This design was run with a modified .lib file in place of the original IHP SG13G2 PDK's. Gate delays, capacitances and power were changed (see the excerpt below), so these are not the results of the original IHP SG13G2. The PDK's .lef, .gds and wire RC files are unchanged.

<file path="config.mk">
export PLATFORM = ihp-sg13g2
export DESIGN_NAME = spram_v2
export DESIGN_NICKNAME = d
export VERILOG_FILES = /design/src/rtl/spram_pkg.sv /design/src/rtl/spram_rd_pipe.sv /design/src/rtl/spram_v2.sv
export SDC_FILE = /design/constraint.sdc
export NUM_CORES = 1
export LEC_CHECK = 0
export BUFFER_PORTS_ARGS = -buffer_cell sg13g2_buf_4
export CAP_MARGIN = 20
export CORE_ASPECT_RATIO = 1.5
export CORE_MARGIN = 18
export CORE_UTILIZATION = 46
export CTS_BUF_LIST = sg13g2_buf_2
export CTS_CLUSTER_SIZE = 6
export DETAILED_ROUTE_END_ITERATION = 6
export GPL_TIMING_DRIVEN = 0
export LIB_FILES = /design/modified/sg13g2_stdcell_typ_1p20V_25C.lib
export PLACE_DENSITY = 0.67
export SETUP_SLACK_MARGIN = 0.15
export SLEW_MARGIN = 30
export SYNTH_ARGS = -nofsm -noshare
export SYNTH_HDL_FRONTEND = slang
export SYNTH_HIERARCHICAL = 1
export SYNTH_SLANG_ARGS = --single-unit
</file>
<file path="constraint.sdc">
create_clock -name clk -period 1.02 [get_ports clk]
set_input_delay 0.153 -clock clk [delete_from_list [all_inputs] [get_ports clk]]
set_output_delay 0.153 -clock clk [all_outputs]
set_load 0.01 [all_outputs]
</file>
<file path="src/rtl/spram_pkg.sv">
// Shared types, legal latency range and the byte parity helper for spram_v2.
package spram_pkg;

  typedef enum logic {
    CLEAR = 1'b0,
    READY = 1'b1
  } spram_state_e;

  localparam int RD_LATENCY_MIN = 1;
  localparam int RD_LATENCY_MAX = 2;

  // Even parity: the stored bit makes the total count of ones in byte+bit even.
  function automatic logic byte_parity(input logic [7:0] data);
    return ^data;
  endfunction

endpackage

</file>
<file path="src/rtl/spram_rd_pipe.sv">
// Read response delay line carrying {valid, err, data}; data holds between pulses.
module spram_rd_pipe #(
  parameter int D_WIDTH = 32,
  parameter int LATENCY = 1
) (
  input  logic               clk,
  input  logic               rst_n,
  input  logic               in_valid,
  input  logic               in_err,
  input  logic [D_WIDTH-1:0] in_data,
  output logic               out_valid,
  output logic               out_err,
  output logic [D_WIDTH-1:0] out_data
);

  logic [LATENCY-1:0] valid_q;
  logic [LATENCY-1:0] err_q;
  logic [D_WIDTH-1:0] data_q [LATENCY];

  // Every stage keeps its data when no response passes, so the last stage
  // presents the most recent response between pulses.
  always_ff @(posedge clk) begin
    if (!rst_n) begin
      valid_q <= '0;
      err_q   <= '0;
      for (int i = 0; i < LATENCY; i++) data_q[i] <= '0;
    end else begin
      valid_q[0] <= in_valid;
      err_q[0]   <= in_valid && in_err;
      if (in_valid) data_q[0] <= in_data;
      for (int i = 1; i < LATENCY; i++) begin
        valid_q[i] <= valid_q[i-1];
        err_q[i]   <= valid_q[i-1] && err_q[i-1];
        if (valid_q[i-1]) data_q[i] <= data_q[i-1];
      end
    end
  end

  assign out_valid = valid_q[LATENCY-1];
  assign out_err   = err_q[LATENCY-1];
  assign out_data  = data_q[LATENCY-1];

endmodule

</file>
<file path="src/rtl/spram_v2.sv">
// Single-port RAM with valid/ready requests, byte enables, post-reset clear sequencer.
// Define SPRAM_PARITY_EN to store and check one even-parity bit per byte.
module spram_v2
  import spram_pkg::*;
#(
  parameter int D_WIDTH    = 32,
  parameter int A_WIDTH    = 4,
  parameter int MEM_DEPTH  = 16,
  parameter int RD_LATENCY = 1
) (
  input  logic                 clk,
  input  logic                 rst_n,
  input  logic                 req_valid,
  output logic                 req_ready,
  input  logic                 wr_en,
  input  logic [A_WIDTH-1:0]   address,
  input  logic [D_WIDTH-1:0]   data_in,
  input  logic [D_WIDTH/8-1:0] byte_en,
  output logic [D_WIDTH-1:0]   data_out,
  output logic                 valid_out,
  output logic                 err
);

  localparam int NB = D_WIDTH / 8;
  localparam logic [A_WIDTH-1:0] LAST = A_WIDTH'(MEM_DEPTH - 1);

  if (D_WIDTH < 8 || (D_WIDTH % 8) != 0) begin : g_bad_width
    $fatal(1, "spram_v2: D_WIDTH must be a non-zero multiple of 8");
  end
  if (MEM_DEPTH < 1 || MEM_DEPTH > (2 ** A_WIDTH)) begin : g_bad_depth
    $fatal(1, "spram_v2: MEM_DEPTH must be in 1..2**A_WIDTH");
  end
  if (RD_LATENCY < RD_LATENCY_MIN || RD_LATENCY > RD_LATENCY_MAX) begin : g_bad_latency
    $fatal(1, "spram_v2: RD_LATENCY must be 1 or 2");
  end

  spram_state_e       state, state_next;
  logic [A_WIDTH-1:0] cnt, cnt_next;
  logic               accept;
  logic               in_range;
  logic               req_rd_valid;
  logic [A_WIDTH-1:0] req_addr;
  logic [D_WIDTH-1:0] rd_data;
  logic               rd_err;
  logic [D_WIDTH-1:0] mem [MEM_DEPTH];
`ifdef SPRAM_PARITY_EN
  logic [NB-1:0]      par_mem [MEM_DEPTH];
`endif

  always_ff @(posedge clk) begin
    if (!rst_n) begin
      state <= CLEAR;
      cnt   <= '0;
    end else begin
      state <= state_next;
      cnt   <= cnt_next;
    end
  end

  always_comb begin
    state_next = state;
    cnt_next   = cnt;
    req_ready  = 1'b0;
    case (state)
      CLEAR: begin
        cnt_next = cnt + 1'b1;
        if (cnt == LAST) state_next = READY;
      end
      READY:   req_ready = 1'b1;
      default: state_next = CLEAR;
    endcase
  end

  // A reset edge never accepts, even if the FSM was READY before it.
  assign accept   = req_valid && req_ready && rst_n;
  assign in_range = 32'(address) < MEM_DEPTH;

  always_ff @(posedge clk) begin
    if (rst_n && state == CLEAR) begin
      mem[cnt] <= '0;
`ifdef SPRAM_PARITY_EN
      par_mem[cnt] <= '0;
`endif
    end else if (accept && wr_en && in_range) begin
      for (int b = 0; b < NB; b++) begin
        if (byte_en[b]) begin
          mem[address][b*8 +: 8] <= data_in[b*8 +: 8];
`ifdef SPRAM_PARITY_EN
          par_mem[address][b] <= byte_parity(data_in[b*8 +: 8]);
`endif
        end
      end
    end
  end

  // Accepted reads are registered first; the array is read on the next cycle
  // so a write in the acceptance cycle of a later read is always visible.
  always_ff @(posedge clk) begin
    if (!rst_n) begin
      req_rd_valid <= 1'b0;
      req_addr     <= '0;
    end else begin
      req_rd_valid <= accept && !wr_en;
      if (accept && !wr_en) req_addr <= address;
    end
  end

  always_comb begin
    rd_data = '0;
    rd_err  = 1'b0;
    if (32'(req_addr) < MEM_DEPTH) begin
      rd_data = mem[req_addr];
`ifdef SPRAM_PARITY_EN
      for (int b = 0; b < NB; b++) begin
        if (par_mem[req_addr][b] != byte_parity(rd_data[b*8 +: 8])) rd_err = 1'b1;
      end
`endif
    end else begin
      rd_err = 1'b1;
    end
  end

  spram_rd_pipe #(
    .D_WIDTH (D_WIDTH),
    .LATENCY (RD_LATENCY)
  ) u_rd_pipe (
    .clk       (clk),
    .rst_n     (rst_n),
    .in_valid  (req_rd_valid),
    .in_err    (rd_err),
    .in_data   (rd_data),
    .out_valid (valid_out),
    .out_err   (err),
    .out_data  (data_out)
  );

endmodule

</file>
<file path="ihp-sg13g2_excerpts/config.mk">
# From ihp-sg13g2/config.mk (excerpt)
# The design's config.mk overrides what is set with ?=.
export DONT_USE_CELLS += \
sg13g2_lgcp_1 \
sg13g2_sighold \
sg13g2_slgcp_1 \
sg13g2_dfrbp_2
export IO_PLACER_V ?= Metal2
export IO_PLACER_H ?= Metal3
export CORE_MARGIN ?= 17.5
export PLACE_DENSITY ?= 0.65
export MIN_ROUTING_LAYER    ?= Metal2
export MAX_ROUTING_LAYER    ?= Metal5
</file>
<file path="ihp-sg13g2_excerpts/tech.lef">
# From ihp-sg13g2/lef/sg13g2_tech.lef (excerpt)
LAYER Metal1
  TYPE ROUTING ;
  DIRECTION HORIZONTAL ;
  PITCH 0.42 ;
  WIDTH 0.16 ;
END Metal1
LAYER Metal2
  TYPE ROUTING ;
  DIRECTION VERTICAL ;
  PITCH 0.48 ;
  WIDTH 0.20 ;
END Metal2
LAYER Metal3
  TYPE ROUTING ;
  DIRECTION HORIZONTAL ;
  PITCH 0.42 ;
  WIDTH 0.20 ;
END Metal3
LAYER Metal4
  TYPE ROUTING ;
  DIRECTION VERTICAL ;
  PITCH 0.48 ;
  WIDTH 0.20 ;
END Metal4
LAYER Metal5
  TYPE ROUTING ;
  DIRECTION HORIZONTAL ;
  PITCH 0.42 ;
  WIDTH 0.20 ;
END Metal5
# From ihp-sg13g2/lef/sg13g2_stdcell.lef (excerpt)
SITE CoreSite
  CLASS CORE ;
  SIZE 0.48 BY 3.78 ;
END CoreSite
</file>
<file path="ihp-sg13g2_excerpts/setRC.tcl">
# From ihp-sg13g2/setRC.tcl (excerpt)
# kohm/um and pF/um, for estimates until the routed wires are extracted.
set_layer_rc -layer Metal2 -resistance 2.53519E-03 -capacitance 1.69121E-04
set_layer_rc -layer Metal3 -resistance 1.54329E-03 -capacitance 1.82832E-04
set_layer_rc -layer Metal4 -resistance 6.31424E-04 -capacitance 1.66454E-04
set_layer_rc -layer Metal5 -resistance 6.84051E-04 -capacitance 8.57431E-05
set_wire_rc -signal -resistance 2.07259E-03 -capacitance 1.73072E-04
set_wire_rc -clock -resistance 2.48603E-03 -capacitance 1.44812E-04
</file>
<file path="ihp-sg13g2_excerpts/modified/cells.lib">
/* modified .lib: these are not the original PDK's values */
/* Excerpt of the modified library that the flow read. It holds, for a selection of cell families,
   the type with the most instances after synthesis of run 1. It also covers part of the worst setup
   path after layout of run 1. Some of that path's arcs have their delay table, with only the index
   points near the path's slews and loads. Where several tables fit an arc's edges, the slowest sets
   its delay; tables that set no delay on this path are left out. Further tables are examples, with
   their first few index points only. Other cells, attributes and tables are omitted. */
/* /design/modified/sg13g2_stdcell_typ_1p20V_25C.lib (modified) */
library (sg13g2_stdcell_typ_1p20V_25C) {
  delay_model : table_lookup;
  capacitive_load_unit (1,pf);
  leakage_power_unit : "1pW";
  time_unit : "1ns";
  voltage_unit : "1V";
  nom_voltage : 1.2;
  power_lut_template (POWER_7x7ds1) {
    variable_1 : input_transition_time;
    variable_2 : total_output_net_capacitance;
  }
  lu_table_template (TIMING_DELAY_7x7ds1) {
    variable_1 : input_net_transition;
    variable_2 : total_output_net_capacitance;
  }
  power_lut_template (passive_POWER_7x1ds1) {
    variable_1 : input_transition_time;
  }
  cell (sg13g2_a22oi_1) {
    area : 10.8486;
    cell_leakage_power : 199.966;
    pin (Y) {
      direction : "output";
      function : "!((A1*A2)+(B1*B2))";
      timing () {
        related_pin : "A1";
        timing_sense : negative_unate;
        timing_type : combinational;
        cell_rise (TIMING_DELAY_7x7ds1) {
          index_1 ("0.0186, 0.0966, 0.174");
          index_2 ("0.001, 0.0234");
          values ( \
            "0.0470455, 0.161429", \
            "0.0713644, 0.190405", \
            "0.0858259, 0.214524" \
          );
        }
      }
    }
    pin (A1) {
      direction : "input";
      capacitance : 0.00285532;
      rise_capacitance : 0.00283412;
      fall_capacitance : 0.00287652;
    }
    pin (A2) {
      direction : "input";
      capacitance : 0.00284803;
      rise_capacitance : 0.0028953;
      fall_capacitance : 0.00280078;
    }
    pin (B1) {
      direction : "input";
      capacitance : 0.00279484;
      rise_capacitance : 0.00292105;
      fall_capacitance : 0.00266864;
    }
    pin (B2) {
      direction : "input";
      capacitance : 0.00277416;
      rise_capacitance : 0.00283249;
      fall_capacitance : 0.00271584;
    }
  }
  cell (sg13g2_and2_1) {
    area : 9.072;
    cell_leakage_power : 191.278;
    pin (X) {
      direction : "output";
      function : "(A*B)";
    }
    pin (A) {
      direction : "input";
      capacitance : 0.00195777;
      rise_capacitance : 0.00195916;
      fall_capacitance : 0.00195637;
    }
    pin (B) {
      direction : "input";
      capacitance : 0.00195281;
      rise_capacitance : 0.00199391;
      fall_capacitance : 0.00191171;
    }
  }
  cell (sg13g2_and4_1) {
    area : 14.5152;
    pin (X) {
      direction : "output";
      function : "(A*B*C*D)";
      timing () {
        related_pin : "A";
        timing_sense : positive_unate;
        timing_type : combinational;
        cell_rise (TIMING_DELAY_7x7ds1) {
          index_1 ("0.0186, 0.0966");
          index_2 ("0.001, 0.0234");
          values ( \
            "0.125161, 0.216315", \
            "0.158246, 0.250154" \
          );
        }
      }
    }
    pin (A) {
      direction : "input";
      capacitance : 0.00182472;
      rise_capacitance : 0.00181443;
      fall_capacitance : 0.00183502;
    }
    pin (B) {
      direction : "input";
      capacitance : 0.00192176;
      rise_capacitance : 0.0019483;
      fall_capacitance : 0.00189521;
    }
    pin (C) {
      direction : "input";
      capacitance : 0.00191822;
      rise_capacitance : 0.00195193;
      fall_capacitance : 0.00188451;
    }
    pin (D) {
      direction : "input";
      capacitance : 0.00192435;
      rise_capacitance : 0.00196532;
      fall_capacitance : 0.00188336;
    }
  }
  cell (sg13g2_buf_8) {
    area : 23.5872;
    cell_leakage_power : 817.374;
    pin (X) {
      direction : "output";
      function : "A";
      timing () {
        related_pin : "A";
        timing_sense : positive_unate;
        timing_type : combinational;
        cell_fall (TIMING_DELAY_7x7ds1) {
          index_1 ("0.0186, 0.0966, 0.174");
          index_2 ("0.001, 0.1872");
          values ( \
            "0.0529543, 0.108011", \
            "0.0841663, 0.140239", \
            "0.104947, 0.162837" \
          );
        }
      }
      internal_power () {
        related_pin : "A";
        rise_power (POWER_7x7ds1) {
          index_1 ("0.0186, 0.0966");
          index_2 ("0.001, 0.1872, 0.312");
          values ( \
            "0.0417038, 0.0464734, 0.0467147", \
            "0.0408823, 0.0441827, 0.0453238" \
          );
        }
      }
    }
    pin (A) {
      direction : "input";
      capacitance : 0.00796618;
      rise_capacitance : 0.00809923;
      fall_capacitance : 0.00783313;
    }
  }
  cell (sg13g2_dfrbpq_1) {
    area : 48.9888;
    cell_leakage_power : 515.621;
    pin (Q) {
      direction : "output";
      function : "IQ";
    }
    pin (CLK) {
      direction : "input";
      capacitance : 0.00224344;
      rise_capacitance : 0.00240517;
      fall_capacitance : 0.00205475;
      internal_power () {
        rise_power (passive_POWER_7x1ds1) {
          index_1 ("0.0186, 0.0966");
          values ( \
            "0.0169016, 0.0163106" \
          );
        }
      }
    }
    pin (D) {
      direction : "input";
      capacitance : 0.00114989;
      rise_capacitance : 0.00114172;
      fall_capacitance : 0.00115807;
    }
    pin (RESET_B) {
      direction : "input";
      capacitance : 0.00412019;
      rise_capacitance : 0.00412824;
      fall_capacitance : 0.00411349;
    }
    ff (IQ,IQN) {
      clear : "RESET_B'";
      clocked_on : "CLK";
      next_state : "D";
    }
  }
  cell (sg13g2_dfrbpq_2) {
    area : 50.8032;
    pin (Q) {
      direction : "output";
      function : "IQ";
      timing () {
        related_pin : "CLK";
        timing_sense : non_unate;
        timing_type : rising_edge;
        cell_rise (TIMING_DELAY_7x7ds1) {
          index_1 ("0.0186, 0.0966");
          index_2 ("0.001, 0.0468, 0.078");
          values ( \
            "0.103837, 0.148332, 0.175338", \
            "0.127117, 0.171607, 0.198593" \
          );
        }
      }
    }
    pin (CLK) {
      direction : "input";
      capacitance : 0.00225104;
      rise_capacitance : 0.00241305;
      fall_capacitance : 0.00206203;
    }
    pin (D) {
      direction : "input";
      capacitance : 0.00115286;
      rise_capacitance : 0.0011448;
      fall_capacitance : 0.00116092;
    }
    pin (RESET_B) {
      direction : "input";
      capacitance : 0.00415588;
      rise_capacitance : 0.00416427;
      fall_capacitance : 0.00414889;
    }
    ff (IQ,IQN) {
      clear : "RESET_B'";
      clocked_on : "CLK";
      next_state : "D";
    }
  }
  cell (sg13g2_inv_1) {
    area : 5.4432;
    cell_leakage_power : 86.3144;
    pin (Y) {
      direction : "output";
      function : "!(A)";
      timing () {
        related_pin : "A";
        timing_sense : negative_unate;
        timing_type : combinational;
        cell_rise (TIMING_DELAY_7x7ds1) {
          index_1 ("0.0186, 0.0966, 0.174");
          index_2 ("0.001, 0.0234, 0.039");
          values ( \
            "0.0201534, 0.083199, 0.125574", \
            "0.0390367, 0.124831, 0.168895", \
            "0.0484701, 0.157809, 0.207012" \
          );
        }
      }
    }
    pin (A) {
      direction : "input";
      capacitance : 0.00295347;
      rise_capacitance : 0.00300678;
      fall_capacitance : 0.00290018;
    }
  }
  cell (sg13g2_mux2_1) {
    area : 18.144;
    cell_leakage_power : 320.241;
    pin (X) {
      direction : "output";
      function : "(!S*A0)+(S*A1)";
      timing () {
        related_pin : "S";
        timing_sense : negative_unate;
        timing_type : combinational;
        when : "(A0 * !A1)";
        cell_fall (TIMING_DELAY_7x7ds1) {
          index_1 ("0.0186, 0.0966");
          index_2 ("0.001, 0.0234, 0.039");
          values ( \
            "0.0970249, 0.143279, 0.168568", \
            "0.120394, 0.166598, 0.191972" \
          );
        }
      }
      internal_power () {
        related_pin : "S";
        rise_power (POWER_7x7ds1) {
          index_1 ("0.0186, 0.0966, 0.174");
          index_2 ("0.001, 0.0234");
          values ( \
            "0.00907677, 0.00945737", \
            "0.00898543, 0.00934673", \
            "0.00895423, 0.00924473" \
          );
        }
      }
    }
    pin (A0) {
      direction : "input";
      capacitance : 0.0020298;
      rise_capacitance : 0.0020608;
      fall_capacitance : 0.0019988;
    }
    pin (A1) {
      direction : "input";
      capacitance : 0.00210577;
      rise_capacitance : 0.00213664;
      fall_capacitance : 0.00207489;
    }
    pin (S) {
      direction : "input";
      capacitance : 0.00368673;
      rise_capacitance : 0.00372051;
      fall_capacitance : 0.00365294;
    }
  }
  cell (sg13g2_nand2_1) {
    area : 7.2576;
    cell_leakage_power : 101.557;
    pin (Y) {
      direction : "output";
      function : "!(A*B)";
    }
    pin (A) {
      direction : "input";
      capacitance : 0.0024819;
      rise_capacitance : 0.00251777;
      fall_capacitance : 0.00244603;
    }
    pin (B) {
      direction : "input";
      capacitance : 0.00256118;
      rise_capacitance : 0.00266259;
      fall_capacitance : 0.00245977;
    }
  }
  cell (sg13g2_nand2_2) {
    area : 10.8864;
    pin (Y) {
      direction : "output";
      function : "!(A*B)";
      timing () {
        related_pin : "A";
        timing_sense : negative_unate;
        timing_type : combinational;
        cell_fall (TIMING_DELAY_7x7ds1) {
          index_1 ("0.0186, 0.0966");
          index_2 ("0.001, 0.0468");
          values ( \
            "0.0285918, 0.132342", \
            "0.0501241, 0.174982" \
          );
        }
      }
    }
    pin (A) {
      direction : "input";
      capacitance : 0.00480879;
      rise_capacitance : 0.00488843;
      fall_capacitance : 0.00472917;
    }
    pin (B) {
      direction : "input";
      capacitance : 0.00491329;
      rise_capacitance : 0.00511899;
      fall_capacitance : 0.0047076;
    }
  }
  cell (sg13g2_nor2b_1) {
    area : 9.072;
    cell_leakage_power : 212.321;
    pin (Y) {
      direction : "output";
      function : "!(A+!B_N)";
      timing () {
        related_pin : "A";
        timing_sense : negative_unate;
        timing_type : combinational;
        cell_rise (TIMING_DELAY_7x7ds1) {
          index_1 ("0.0186, 0.0966, 0.174");
          index_2 ("0.001, 0.0234");
          values ( \
            "0.0300237, 0.142875", \
            "0.049516, 0.172856", \
            "0.0600239, 0.201282" \
          );
        }
      }
    }
    pin (A) {
      direction : "input";
      capacitance : 0.00248496;
      rise_capacitance : 0.00254777;
      fall_capacitance : 0.00242214;
    }
    pin (B_N) {
      direction : "input";
      capacitance : 0.00192604;
      rise_capacitance : 0.00195171;
      fall_capacitance : 0.00190038;
    }
  }
  cell (sg13g2_o21ai_1) {
    area : 9.072;
    cell_leakage_power : 103.845;
    pin (Y) {
      direction : "output";
      function : "!((A1+A2)*B1)";
      timing () {
        related_pin : "A2";
        timing_sense : negative_unate;
        timing_type : combinational;
        cell_rise (TIMING_DELAY_7x7ds1) {
          index_1 ("0.0186, 0.0966");
          index_2 ("0.001, 0.0234, 0.039");
          values ( \
            "0.0602383, 0.222855, 0.333448", \
            "0.0905343, 0.259552, 0.370507" \
          );
        }
      }
    }
    pin (A1) {
      direction : "input";
      capacitance : 0.00337155;
      rise_capacitance : 0.00346418;
      fall_capacitance : 0.00327892;
    }
    pin (A2) {
      direction : "input";
      capacitance : 0.0033406;
      rise_capacitance : 0.00352754;
      fall_capacitance : 0.00315366;
    }
    pin (B1) {
      direction : "input";
      capacitance : 0.00320963;
      rise_capacitance : 0.00329962;
      fall_capacitance : 0.00311964;
    }
  }
  cell (sg13g2_tiehi) {
    area : 7.2576;
    cell_leakage_power : 71.4213;
    pin (L_HI) {
      direction : "output";
      function : "1";
    }
  }
  cell (sg13g2_xnor2_1) {
    area : 14.5152;
    cell_leakage_power : 225.93;
    pin (Y) {
      direction : "output";
      function : "!(A^B)";
      timing () {
        related_pin : "A";
        timing_sense : non_unate;
        timing_type : combinational;
        cell_rise (TIMING_DELAY_7x7ds1) {
          index_1 ("0.0186, 0.0966, 0.174");
          index_2 ("0.001, 0.0234, 0.039");
          values ( \
            "0.0440608, 0.150996, 0.223841", \
            "0.0663696, 0.177052, 0.250192", \
            "0.0802282, 0.199557, 0.273329" \
          );
        }
      }
    }
    pin (A) {
      direction : "input";
      capacitance : 0.004385;
      rise_capacitance : 0.00441088;
      fall_capacitance : 0.00435911;
    }
    pin (B) {
      direction : "input";
      capacitance : 0.00396888;
      rise_capacitance : 0.0039855;
      fall_capacitance : 0.00395227;
    }
  }
}
</file>
Results with the modified .lib:
Cells and area after synthesis of run 1, for the excerpt's cell types:

Instances and area
* dfrbpq_1: count 560, area of all instances 27433.7 um^2
* mux2_1: count 542, area of all instances 9834.0 um^2
* buf_8: count 79, area of all instances 1863.4 um^2
* o21ai_1: count 68, area of all instances 616.9 um^2
* a22oi_1: count 64, area of all instances 694.3 um^2
* nand2_1: count 43, area of all instances 312.1 um^2
* and2_1: count 38, area of all instances 344.7 um^2
* nand2_2: count 11, area of all instances 119.8 um^2
* nor2b_1: count 11, area of all instances 99.8 um^2
* inv_1: count 3, area of all instances 16.3 um^2
* xnor2_1: count 2, area of all instances 29.0 um^2
* tiehi: count 2, area of all instances 14.5 um^2
* and4_1: count 1, area of all instances 14.5 um^2
* other types (17): count 358, area of all instances 8545.8 um^2
* total: count 1782, area of all instances 49938.9 um^2

Slew, load and delay along the final worst setup path of run 1:

Extracted parasitics: loads include the wires, and delays are computed at the effective capacitance, not at the whole load.

* kind: reg2reg
* clock arrival at the launching flip-flop: 0.5134 ns

Arcs
* dfrbpq_2: pins CLK->Q, edges rise->rise, input wire delay 0.0000 ns, input transition 0.0450 ns, fanout 2, load capacitance 0.0111 pF, arc delay 0.1215 ns
* buf_8: pins A->X, edges rise->rise, input wire delay 0.0000 ns, input transition 0.0227 ns, fanout 2, load capacitance 0.0087 pF, arc delay 0.0511 ns
* and4_1: pins A->X, edges rise->rise, input wire delay 0.0001 ns, input transition 0.0153 ns, fanout 1, load capacitance 0.0131 pF, arc delay 0.1730 ns
* buf_8: pins A->X, edges rise->rise, input wire delay 0.0002 ns, input transition 0.0834 ns, fanout 5, load capacitance 0.0304 pF, arc delay 0.0829 ns
* buf_1: pins A->X, edges rise->rise, input wire delay 0.0008 ns, input transition 0.0257 ns, fanout 1, load capacitance 0.0055 pF, arc delay 0.0554 ns
* nand2_2: pins A->Y, edges rise->fall, input wire delay 0.0000 ns, input transition 0.0267 ns, fanout 1, load capacitance 0.0135 pF, arc delay 0.0596 ns
* buf_8: pins A->X, edges fall->fall, input wire delay 0.0002 ns, input transition 0.0529 ns, fanout 4, load capacitance 0.0457 pF, arc delay 0.0795 ns
* buf_16: pins A->X, edges fall->fall, input wire delay 0.0012 ns, input transition 0.0274 ns, fanout 2, load capacitance 0.0294 pF, arc delay 0.0607 ns
* buf_16: pins A->X, edges fall->fall, input wire delay 0.0004 ns, input transition 0.0182 ns, fanout 8, load capacitance 0.0352 pF, arc delay 0.0579 ns
* o21ai_1: pins A2->Y, edges fall->rise, input wire delay 0.0004 ns, input transition 0.0187 ns, fanout 1, load capacitance 0.0130 pF, arc delay 0.1471 ns
* buf_8: pins A->X, edges rise->rise, input wire delay 0.0002 ns, input transition 0.1664 ns, fanout 8, load capacitance 0.0920 pF, arc delay 0.1271 ns
* mux2_1: pins S->X, edges rise->fall, input wire delay 0.0017 ns, input transition 0.0520 ns, fanout 1, load capacitance 0.0048 pF, arc delay 0.1150 ns

* data arrival time: 1.6497 ns
* required time: 1.4596 ns
* setup slack: -0.1900 ns

Results with the modified .lib:
==> results of run 1 <==
## final timing paths
kind / startpoint / to / depth (start not counted)
setup / recovery: state / mem[10][9] / 11
hold reg to reg: mem[9][15] / mem[9][15] / 1
hold / removal: byte_en[0] / mem[3][4] / 6
setup reg to reg: state / mem[10][9] / 11
## flip-flops by register name, indices dropped and copies added (netlist names), named ones only
register / cells
u_rd_pipe/data_q: 32
req_addr: 4
state: 1
mem: 512
req_rd_valid: 1
cnt: 4
u_rd_pipe/out_err: 1
u_rd_pipe/out_valid: 1
## worst reg2reg max path, stage by stage (launching register included)
cell	delay, ns
dfrbpq_2	0.12
buf_8	0.05
and4_1	0.17
buf_8	0.08
buf_1	0.06
nand2_2	0.06
buf_8	0.08
buf_16	0.06
buf_16	0.06
o21ai_1	0.15
buf_8	0.13
mux2_1	0.12
## kinds of logic after synthesis
group / count (synthesis) / synth area share, %
compound gates: 133 / 2.64
xor+xnor: 3 / 0.0872
buf+inv: 238 / 9.59
mux: 672 / 29.5
flops: 560 / 54.9
simple gates: 173 / 3.16
other cells: 3 / 0.0436
## synth_stat cells (all sizes together)
library cell and number:
o21ai 68, xnor2 2, nor2 10, nand4 6
buf 235, tiehi 2, mux4 128, nor2b 12
nand2 54, tielo 1, a22oi 64, nor4 2
mux2 544, and4 1, a21oi 1, dfrbpq 560
nand3 19, xor2 1, and2 68, nor3 1
inv 3
## placed cells by master, fill, tap and decap left out
| cell type | synthesis | layout |
|---|---|---|
| tiehi | 2 | 560 |
| mux2_1 | 542 | 542 |
| dfrbpq_1 | 560 | 524 |
| buf_2 | 50 | 262 |
| buf_8 | 79 | 179 |
| buf_16 | 42 | 151 |
| mux4_1 | 128 | 128 |
| buf_4 | 12 | 84 |
| buf_1 | 52 | 75 |
| o21ai_1 | 68 | 68 |
| a22oi_1 | 64 | 64 |
| dlygate4sd3_1 | 0 | 41 |
| and2_1 | 38 | 36 |
| dfrbpq_2 | 0 | 36 |
| and2_2 | 30 | 32 |
| nand2_2 | 11 | 30 |
| nand2_1 | 43 | 24 |
| nand3_1 | 19 | 19 |
| nor2b_1 | 11 | 11 |
| nor2_1 | 8 | 8 |
| nand4_1 | 6 | 6 |
| inv_2 | 0 | 5 |
| nor4_1 | 2 | 2 |
| nor2_2 | 2 | 2 |
| inv_1 | 3 | 2 |
| xnor2_1 | 2 | 2 |
| mux2_2 | 2 | 2 |
| and4_1 | 1 | 1 |
| nor2b_2 | 1 | 1 |
| xor2_1 | 1 | 1 |
| nor3_1 | 1 | 1 |
| a21oi_1 | 1 | 1 |
| tielo | 1 | 1 |
## metal layers
metal / vias to the layer above / GRT usage, % / share of wire, %
Metal3: 345 / 15.3 / 40
Metal4: 5 / 0.509 / 3.3
Metal2: 8207 / 27.2 / 56
Metal1: 8653 / - / -
Metal5: - / 0 / 0.016
## repair_timing
action | in CTS | in global routing
setup buffers | 98 | 31
setup endpoints to repair | 584 | 587
pin swaps | 104 | 57
hold buffers | 40 | 1
hold endpoints to repair | 284 | 2
gates resized for setup | 569 | 67
## per-stage QoR
stage	setup WS [ns]	TNS [ns]	hold WS, ns	utilization [%]
3_3_place_gp	-0.302	-133.33	0.190	51.3
3_5_place_dp	-0.802	-300.14	0.192	51.9
2_1_floorplan	0.0378	0	0.185	-
4_1_cts	-0.209	-69.90	0.00557	59.6
5_1_grt	-0.265	-99.58	0.000139	60.7
6_report	-0.190	-64.32	0.106	60.7
## power groups by stage
stage | Sequential [mW] | Clock, mW | Combinational [mW]
detailed placement | 46.0 | 0 | 0.816
CTS | 45.3 | 9.97 | 0.960
global placement | 46.0 | 0 | 0.805
finish | 45.3 | 10.1 | 1.02
floorplan | 46.0 | 0 | 0.568
global route | 45.3 | 11.0 | 1.11
## final cells by class
cell class / count / area (sq um)
Clock inverter: 4 / 29.0
Clock buffer: 227 / 2060
Fill cell: 4927 / 42200
Buffer: 235 / 5940
Sequential cell: 560 / 27500
Timing Repair Buffer: 330 / 7880
Multi-Input combinational cell: 981 / 17800
Tie cell: 561 / 4070
Inverter: 3 / 18.1
==> results.py, run 1 <==
metrics = {
    "floorplan": {
        "num_rows": 106,
        "die_w_um": 305,
        "initial_core_util_pct": 46.5,
        "die_h_um": 440,
        "taps": 0,
        "dieArea_sq_um": 134000,
        "core_area_sq_um": 108000,
        "num_io_pins": 79,
    },
    "run_status": {
        "failed_checks": "fanout limit, setup timing",
        "status": "complete, but fails checks",
    },
    "synth": {
        "syn_area_sq_um": 49900,
        "synth-seq-cells": 560,
        "yosysUniqueCellTypes": 30,
        "netlist.area_leader.share_pct": 54.9,
        "synthCells": 1782,
        "synth_area_leader_cell": "dfrbpq_1",
        "yosys_warnings": 4,
        "seq_area_frac_synth_pct": 54.9,
        "synth_area_leaders": "dfrbpq_1 55%, mux2_1 20%, mux4_1 9.8%",
        "synth_area_per_cell_sq_um": 28.0,
    },
    "run": {
        "cap_violations": 0,
    },
    "place": {
        "place.detailed.hpwl_um": 76400,
        "place_area_sq_um": 55800,
        "place.port_buffers": 74,
        "place_congestion": 0.500,
        "dp.cells": 2500,
    },
    "routing": {
        "route.vias.total": 17200,
        "post_drt_wl_per_cell_um": 37.8,
        "wl_metal3_um": 44200,
        "routed_wl_um": 110000,
        "via_per_inst": 5.93,
        "detail_route.first_pass.iterations": 5,
        "ant_nets": 0,
        "metal4_length_um": 3640,
        "drcViolationCount": 0,
        "wl_metal2_um": 61600,
        "dr.first_iter.drc_count": 972,
    },
    "finish": {
        "instances_no_fill": 2901,
        "syn_to_final_growth_pct": 30.7,
        "diodes": 0,
        "layout.nets": 2886,
        "finish.instance_area_sq_um": 65300,
        "drive_gt1_share_pct": 27.0,
    },
    "critical_path": {
        "end_kind": "flip-flop",
        "crit_slowest_cell": "and4_1",
        "cp_cell_sequence": "buf_8 -> and4_1 -> buf_8 -> buf_1 -> nand2_2 -> buf_8 -> buf_16 -> buf_16 -> o21ai_1 -> buf_8 -> mux2_1",
        "worst-path-buf-inv": 7,
        "worst-setup-path-type": "flip-flop to flip-flop",
        "critPathLaunchType": "flip-flop",
        "crit_required_ns": 1.46,
        "timing.reg2reg.setup_slack_ns": -0.19,
        "worstPathArrival_ns": 1.65,
        "path_delay_family": "buffers and inverters",
        "cp_common_cell": "buf_8",
        "cp_max_fo": 8,
        "cpPeakStageDelay_ns": 0.17,
    },
    "grt": {
        "overflow": 0,
        "grt_max_degree": 17,
        "grt_pass1_wl_um": 156000,
        "grt_antenna_before_repair": 0,
        "grt_usage_pct": 10.4,
        "grt_pass1_vias": 18400,
    },
    "timing": {
        "setup_ws_ns": -0.190,
        "setup_viol": 514,
        "slew_viol_final": 0,
        "period_share_pct": 119,
        "rsz0062_at_grt": "yes",
        "finClkSkew_ns": 0.0307,
        "fin_crit_ns": 1.21,
        "max_freq_ghz": 0.826,
        "relSlewSlack_pct": 88.4,
        "drv_fanout": 1,
        "finalHoldViolCount": 0,
        "tightest_slew_ns": 0.291,
    },
    "pwr": {
        "p_int_mw": 50.8,
        "switchingPower_mw": 5.69,
        "ir_drop_uv": 27900,
        "pwr-share-clk_pct": 17.9,
        "combPwrFrac_pct": 1.8,
        "power_density_nw_per_um2": 865,
        "netSwitchingFraction_pct": 10.1,
        "power_mw": 56.5,
        "p_leak_nw": 3980,
        "power_frac_seq_pct": 80.3,
    },
    "clock_network": {
        "cts_tree": "done",
        "htreeDepth": 5,
        "clock_path_buffers": 4,
        "clk_pin_slew_ns": 0.05,
        "cts-root-buf": "buf_2",
        "cts-buffers-inserted": 170,
        "cts.sinks": 560,
        "insertion_delay_ns": 0.52,
    },
    "hold_path": {
        "hp-class": "input port to flip-flop",
    },
}
Power figures use the tool's default switching activity.
==> run 2, diff against run 1 <==
- CORE_UTILIZATION: 46 -> 40
- PLACE_DENSITY: 0.67 -> unset
Results with the modified .lib:
==> run 2 against run 1 <==
Net effect:
- the run still ends with fanout limit, setup timing unresolved
- global-route usage is 1.1 points lower
- critical endpoint is now mem[7][21]
- clock skew is 0.0026 ns lower
- via count is 0.20% lower
- combinational power is 5% higher
- final cell count is 0.86% higher
- sequential share of layout area is 0.36 points lower
- die area is 13% higher
==> results.py, run 2 (same netlist as run 1, synthesis figures left out) <==
metrics = {
    "finish": {
        "fillers": 6329,
        "layout_commonest_cell": "tiehi",
        "drive_gt1_share_pct": 27.5,
        "layout.nets": 2908,
        "finish.instance_area_sq_um": 65800,
        "largest_registers": "mem (512), u_rd_pipe/data_q (32)",
        "largest_reg_flops": 512,
        "regMostFlops": "mem",
        "finish.utilization_pct": 53.0,
        "mostFrequentLayoutCells": "560 x tiehi, 542 x mux2_1, 525 x dfrbpq_1",
        "diodes": 0,
        "syn_to_final_growth_pct": 31.8,
    },
    "critical_path": {
        "cp_max_fo": 8,
        "end_kind": "flip-flop",
        "critPathLaunchType": "flip-flop",
        "timing.reg2reg.setup_slack_ns": -0.23,
        "worst-setup-path-type": "flip-flop to flip-flop",
        "r2r-end": "mem[7][21]",
        "crit_required_ns": 1.46,
        "reg2regPathDepth": 13,
        "worstPathArrival_ns": 1.69,
        "r2r_start": "state",
    },
    "grt": {
        "use_metal3_pct": 13.4,
        "overflow": 0,
        "grt_max_degree": 17,
        "grt_antenna_before_repair": 1,
        "grt_util_metal4_pct": 0.424,
        "grt_most_used_layer": "Metal2",
        "groute.layer.metal2.usage_pct": 24.9,
        "grt_pass1_vias": 18600,
        "grt_pass1_wl_um": 158000,
        "grt_usage_pct": 9.36,
    },
    "timing": {
        "setup_viol": 527,
        "finClkSkew_ns": 0.0280,
        "finalHoldViolCount": 0,
        "relSlewSlack_pct": 89.6,
        "fin_crit_ns": 1.25,
        "drv_fanout": 1,
        "max_freq_ghz": 0.802,
        "slew_viol_final": 0,
        "rsz0062_at_grt": "yes",
        "period_share_pct": 122,
        "setup_ws_ns": -0.226,
        "tightest_slew_ns": 0.261,
    },
    "hold_path": {
        "hp-class": "input port to flip-flop",
        "hold_end": "mem[2][8]",
        "worst_hold_path.num_cells": 7,
        "worstHoldStart": "byte_en[1]",
    },
    "run": {
        "cap_violations": 0,
    },
    "clock_network": {
        "clock_path_buffers": 4,
        "insertion_delay_ns": 0.54,
        "cts_tree": "done",
        "cts-buffers-inserted": 170,
        "clk_pin_slew_ns": 0.04,
        "cts-root-buf": "buf_2",
        "htreeDepth": 5,
        "cts.sinks": 560,
    },
    "run_status": {
        "failed_checks": "fanout limit, setup timing",
        "status": "complete, but fails checks",
    },
    "floorplan": {
        "die_h_um": 469,
        "num_rows": 114,
        "num_io_pins": 79,
        "initial_core_util_pct": 40.2,
        "dieArea_sq_um": 152000,
        "taps": 0,
        "die_w_um": 325,
        "core_area_sq_um": 124000,
    },
    "pwr": {
        "ir_drop_uv": 35000,
        "power_density_nw_per_um2": 859,
        "p_leak_nw": 5200,
    },
    "routing": {
        "routed_wl_um": 111000,
        "ant_nets": 0,
        "route.vias.total": 17200,
        "post_drt_wl_per_cell_um": 37.8,
        "via_per_inst": 5.87,
        "detail_route.first_pass.iterations": 5,
        "drcViolationCount": 0,
        "dr.first_iter.drc_count": 1016,
    },
    "place": {
        "place_area_sq_um": 55800,
        "place.port_buffers": 74,
        "place.detailed.hpwl_um": 77500,
        "place_congestion": 0.482,
    },
}
[run 2: where the power goes]
group          switching, mW  internal, mW
Sequential           0.00803          45.3
Clock                   5.22          4.89
Combinational          0.534         0.531
[run 2: critical path, stage by stage, from the launching register on]
cell,delay (ns)
dfrbpq_2,0.12
buf_8,0.05
and4_2,0.20
buf_8,0.08
nor2b_2,0.09
buf_8,0.09
buf_16,0.07
buf_2,0.07
buf_8,0.06
and2_2,0.11
buf_8,0.06
buf_16,0.05
buf_8,0.06
mux2_1,0.06
[run 2: metal layers]
metal   wire length, um  part of all wire (%)  vias up
Metal1                -                     -     8694
Metal2            63800                    58     8176
Metal3            43800                    40      300
Metal4             2950                   2.7        6
Metal5               78                 0.070        -
[run 2: worst max path at each step]
stage	startpoint	end
detailed placement	rst_n	mem[14][1]
floorplan	rst_n	mem[4][31]
global placement	rst_n	mem[8][18]
finish	state	mem[7][21]
CTS	state	mem[4][12]
global route	state	mem[5][3]
[run 2: stage by stage]
stage	cells	total power, mW	TNS (ns)	setup slack (ns)	hold slack, ns
after global placement	2414	46.8	-155.36	-0.342	0.191
after global routing	2926	57.5	-116.75	-0.295	0.0395
after detailed placement	2500	46.8	-316.39	-0.829	0.191
final	2926	56.5	-83.30	-0.226	0.140
after CTS	2876	56.3	-97.89	-0.256	0.0309
after floorplan	2340	46.5	0	0.0378	0.185
[run 2: repair_timing]
action	4_1_cts	5_1_grt
setup endpoints to repair	579	587
hold buffers	40	3
resized for setup	587	80
endpoints found under the hold margin	299	9
pin swaps	102	65
setup buffers	102	47
[run 2: area by class of cell]
type	instances	area [sq um]	area share, %
clock inverter	13	98.0	0.149
buffer	235	5970	9.08
multi-input combinational	981	17800	27.0
inverter	3	18.1	0.0276
tie	561	4070	6.19
timing repair buffer	352	8380	12.7
clock buffer	221	2000	3.05
sequential	560	27500	41.8
==> run 3, diff against run 2 <==
- SETUP_SLACK_MARGIN: 0.15 -> 0.1
Results with the modified .lib:
==> run 3 against run 2 <==
Net effect:
- the run still ends with fanout limit, setup timing unresolved
- design area fell by 0.51%
- sequential share of layout area rose by 0.21 points
- combinational power barely moved
- first-iteration DRC count fell by 5.6%
- highest routed layer unchanged
==> results.py, run 3 (same netlist as run 1, synthesis figures left out) <==
metrics = {
    "critical_path": {
        "cp_common_cell": "buf_8",
        "reg2regPathDepth": 11,
        "cpPeakStageDelay_ns": 0.21,
        "cp_cell_sequence": "buf_8 -> and4_2 -> buf_8 -> buf_2 -> nand2_2 -> buf_8 -> buf_1 -> buf_4 -> o21ai_1 -> buf_8 -> mux2_1",
        "worstPathArrival_ns": 1.70,
        "timing.reg2reg.setup_slack_ns": -0.23,
        "r2r_start": "state",
        "worst-setup-path-type": "flip-flop to flip-flop",
        "cp_max_fo": 8,
        "critPathLaunchType": "flip-flop",
        "r2r-end": "mem[15][2]",
        "crit_slowest_cell": "and4_2",
        "crit_required_ns": 1.47,
        "end_kind": "flip-flop",
    },
    "finish": {
        "largest_reg_flops": 512,
        "layout.nets": 2888,
        "largest_registers": "mem (512), u_rd_pipe/data_q (32)",
        "diodes": 0,
        "regMostFlops": "mem",
        "layout_commonest_cell": "tiehi",
        "drive_gt1_share_pct": 27.0,
        "finish.instance_area_sq_um": 65500,
        "syn_to_final_growth_pct": 31.1,
        "mostFrequentLayoutCells": "560 x tiehi, 542 x mux2_1, 526 x dfrbpq_1",
    },
    "routing": {
        "drcViolationCount": 0,
        "via_per_inst": 5.95,
        "ant_nets": 0,
        "routed_wl_um": 112000,
        "dr.first_iter.drc_count": 959,
        "route.vias.total": 17200,
        "detail_route.first_pass.iterations": 5,
        "post_drt_wl_per_cell_um": 38.7,
    },
    "grt": {
        "grt_usage_pct": 9.41,
        "grt_max_degree": 17,
        "overflow": 0,
        "grt_pass1_wl_um": 159000,
        "grt_antenna_before_repair": 1,
        "grt_pass1_vias": 18600,
    },
    "timing": {
        "drv_fanout": 1,
        "relSlewSlack_pct": 88.1,
        "setup_viol": 512,
        "tightest_slew_ns": 0.299,
        "slew_viol_final": 0,
        "finalHoldViolCount": 0,
        "fin_setup_tns_ns": -81.27,
        "setup_ws_ns": -0.229,
        "fin_crit_ns": 1.25,
        "rsz0062_at_grt": "yes",
        "finClkSkew_ns": 0.0300,
        "period_share_pct": 122,
        "max_freq_ghz": 0.801,
    },
    "run_status": {
        "failed_checks": "fanout limit, setup timing",
        "status": "complete, but fails checks",
    },
    "floorplan": {
        "initial_core_util_pct": 40.2,
        "die_w_um": 325,
        "die_h_um": 469,
        "core_area_sq_um": 124000,
        "num_io_pins": 79,
        "dieArea_sq_um": 152000,
        "taps": 0,
        "num_rows": 114,
    },
    "run": {
        "cap_violations": 0,
    },
    "clock_network": {
        "cts-buffers-inserted": 168,
        "insertion_delay_ns": 0.54,
        "htreeDepth": 5,
        "cts_tree": "done",
        "clk_pin_slew_ns": 0.05,
        "cts-root-buf": "buf_2",
        "clock_path_buffers": 4,
        "cts.sinks": 560,
    },
    "pwr": {
        "ir_drop_uv": 19900,
        "power_density_nw_per_um2": 859,
        "power_mw": 56.3,
        "p_leak_nw": 5230,
    },
    "place": {
        "pre_cts_slack_ns": -0.847,
        "place.port_buffers": 74,
        "place_area_sq_um": 55700,
        "place_congestion": 0.485,
        "place.detailed.hpwl_um": 78200,
    },
    "hold_path": {
        "worst_hold_path.num_cells": 7,
        "hp-class": "input port to flip-flop",
        "worstHoldStart": "byte_en[1]",
        "hold_end": "mem[0][9]",
    },
}
## run 3: cell types whose count changed in the layout (fill, tap and decap cells not counted), moves of 3 or more
cell,delta
buf_1,-6
buf_16,+7
buf_4,+3
inv_2,-4
buf_8,-24
buf_2,-5
## run 3: area by class of cell
| cell class | count | area, sq um |
|---|---|---|
| tie | 561 | 4070 |
| clock inverter | 8 | 58.1 |
| inverter | 3 | 18.1 |
| fill | 6280 | 58600 |
| clock buffer | 213 | 1930 |
| buffer | 235 | 6010 |
| timing repair buffer | 334 | 8100 |
| multi-input combinational | 981 | 17800 |
| sequential | 560 | 27500 |
## run 3: per-layer routing
layer   wire length, um  up-vias  part of all wire [%]  global-route usage (%)
Metal2            63600     8178                    57                    24.9
Metal5               26        -                 0.023                       0
Metal4             4300        8                   3.8                   0.546
Metal1                -     8641                     -                       -
Metal3            44000      412                    39                    13.4
## run 3: power breakdown
| part | total [mW] | switching (mW) | internal (mW) |
|---|---|---|---|
| logic | 1.05 | 0.529 | 0.520 |
| clock network | 9.88 | 5.20 | 4.68 |
| registers | 45.3 | 0.00820 | 45.3 |
| total | 56.3 | 5.73 | 50.5 |
## run 3: stage by stage
step,utilization (%),hold slack [ns],std cells
floorplan,-,0.185,2340
global placement,44.4,0.191,2414
detailed placement,44.9,0.191,2500
CTS,51.6,0.0209,2850
global route,52.8,0.0464,2895
finish,52.8,0.146,2895
## run 3: timing repair
action,4_1_cts,5_1_grt
hold buffers,40,2
pin swaps,105,71
endpoints found under the setup margin,550,587
setup buffers,89,43
gates resized for setup,554,131
endpoints found under the hold margin,295,4
## run 3: how the worst max path moves through the flow
stage                          from                      end  slack (ns)  cells past startpoint
final                         state               mem[15][2]       -0.23                     11
after CTS                     state               mem[4][12]       -0.25                     12
after global placement    flip-flop  u_rd_pipe/data_q[0][12]       -0.40                      8
after global routing          state              mem[11][12]       -0.31                     12
after detailed placement      rst_n                mem[9][2]       -0.85                     13
after floorplan               rst_n               mem[4][31]        0.04                      9
## run 3: critical path, delay by kind of cell (launching register included)
kind | cells | cell delay (ns)
buffers and inverters | 7 | 0.50
AND/OR/NAND/NOR | 2 | 0.26
flip-flops | 1 | 0.12
multiplexers | 1 | 0.12
AO/OA/AOI/OAI | 1 | 0.16
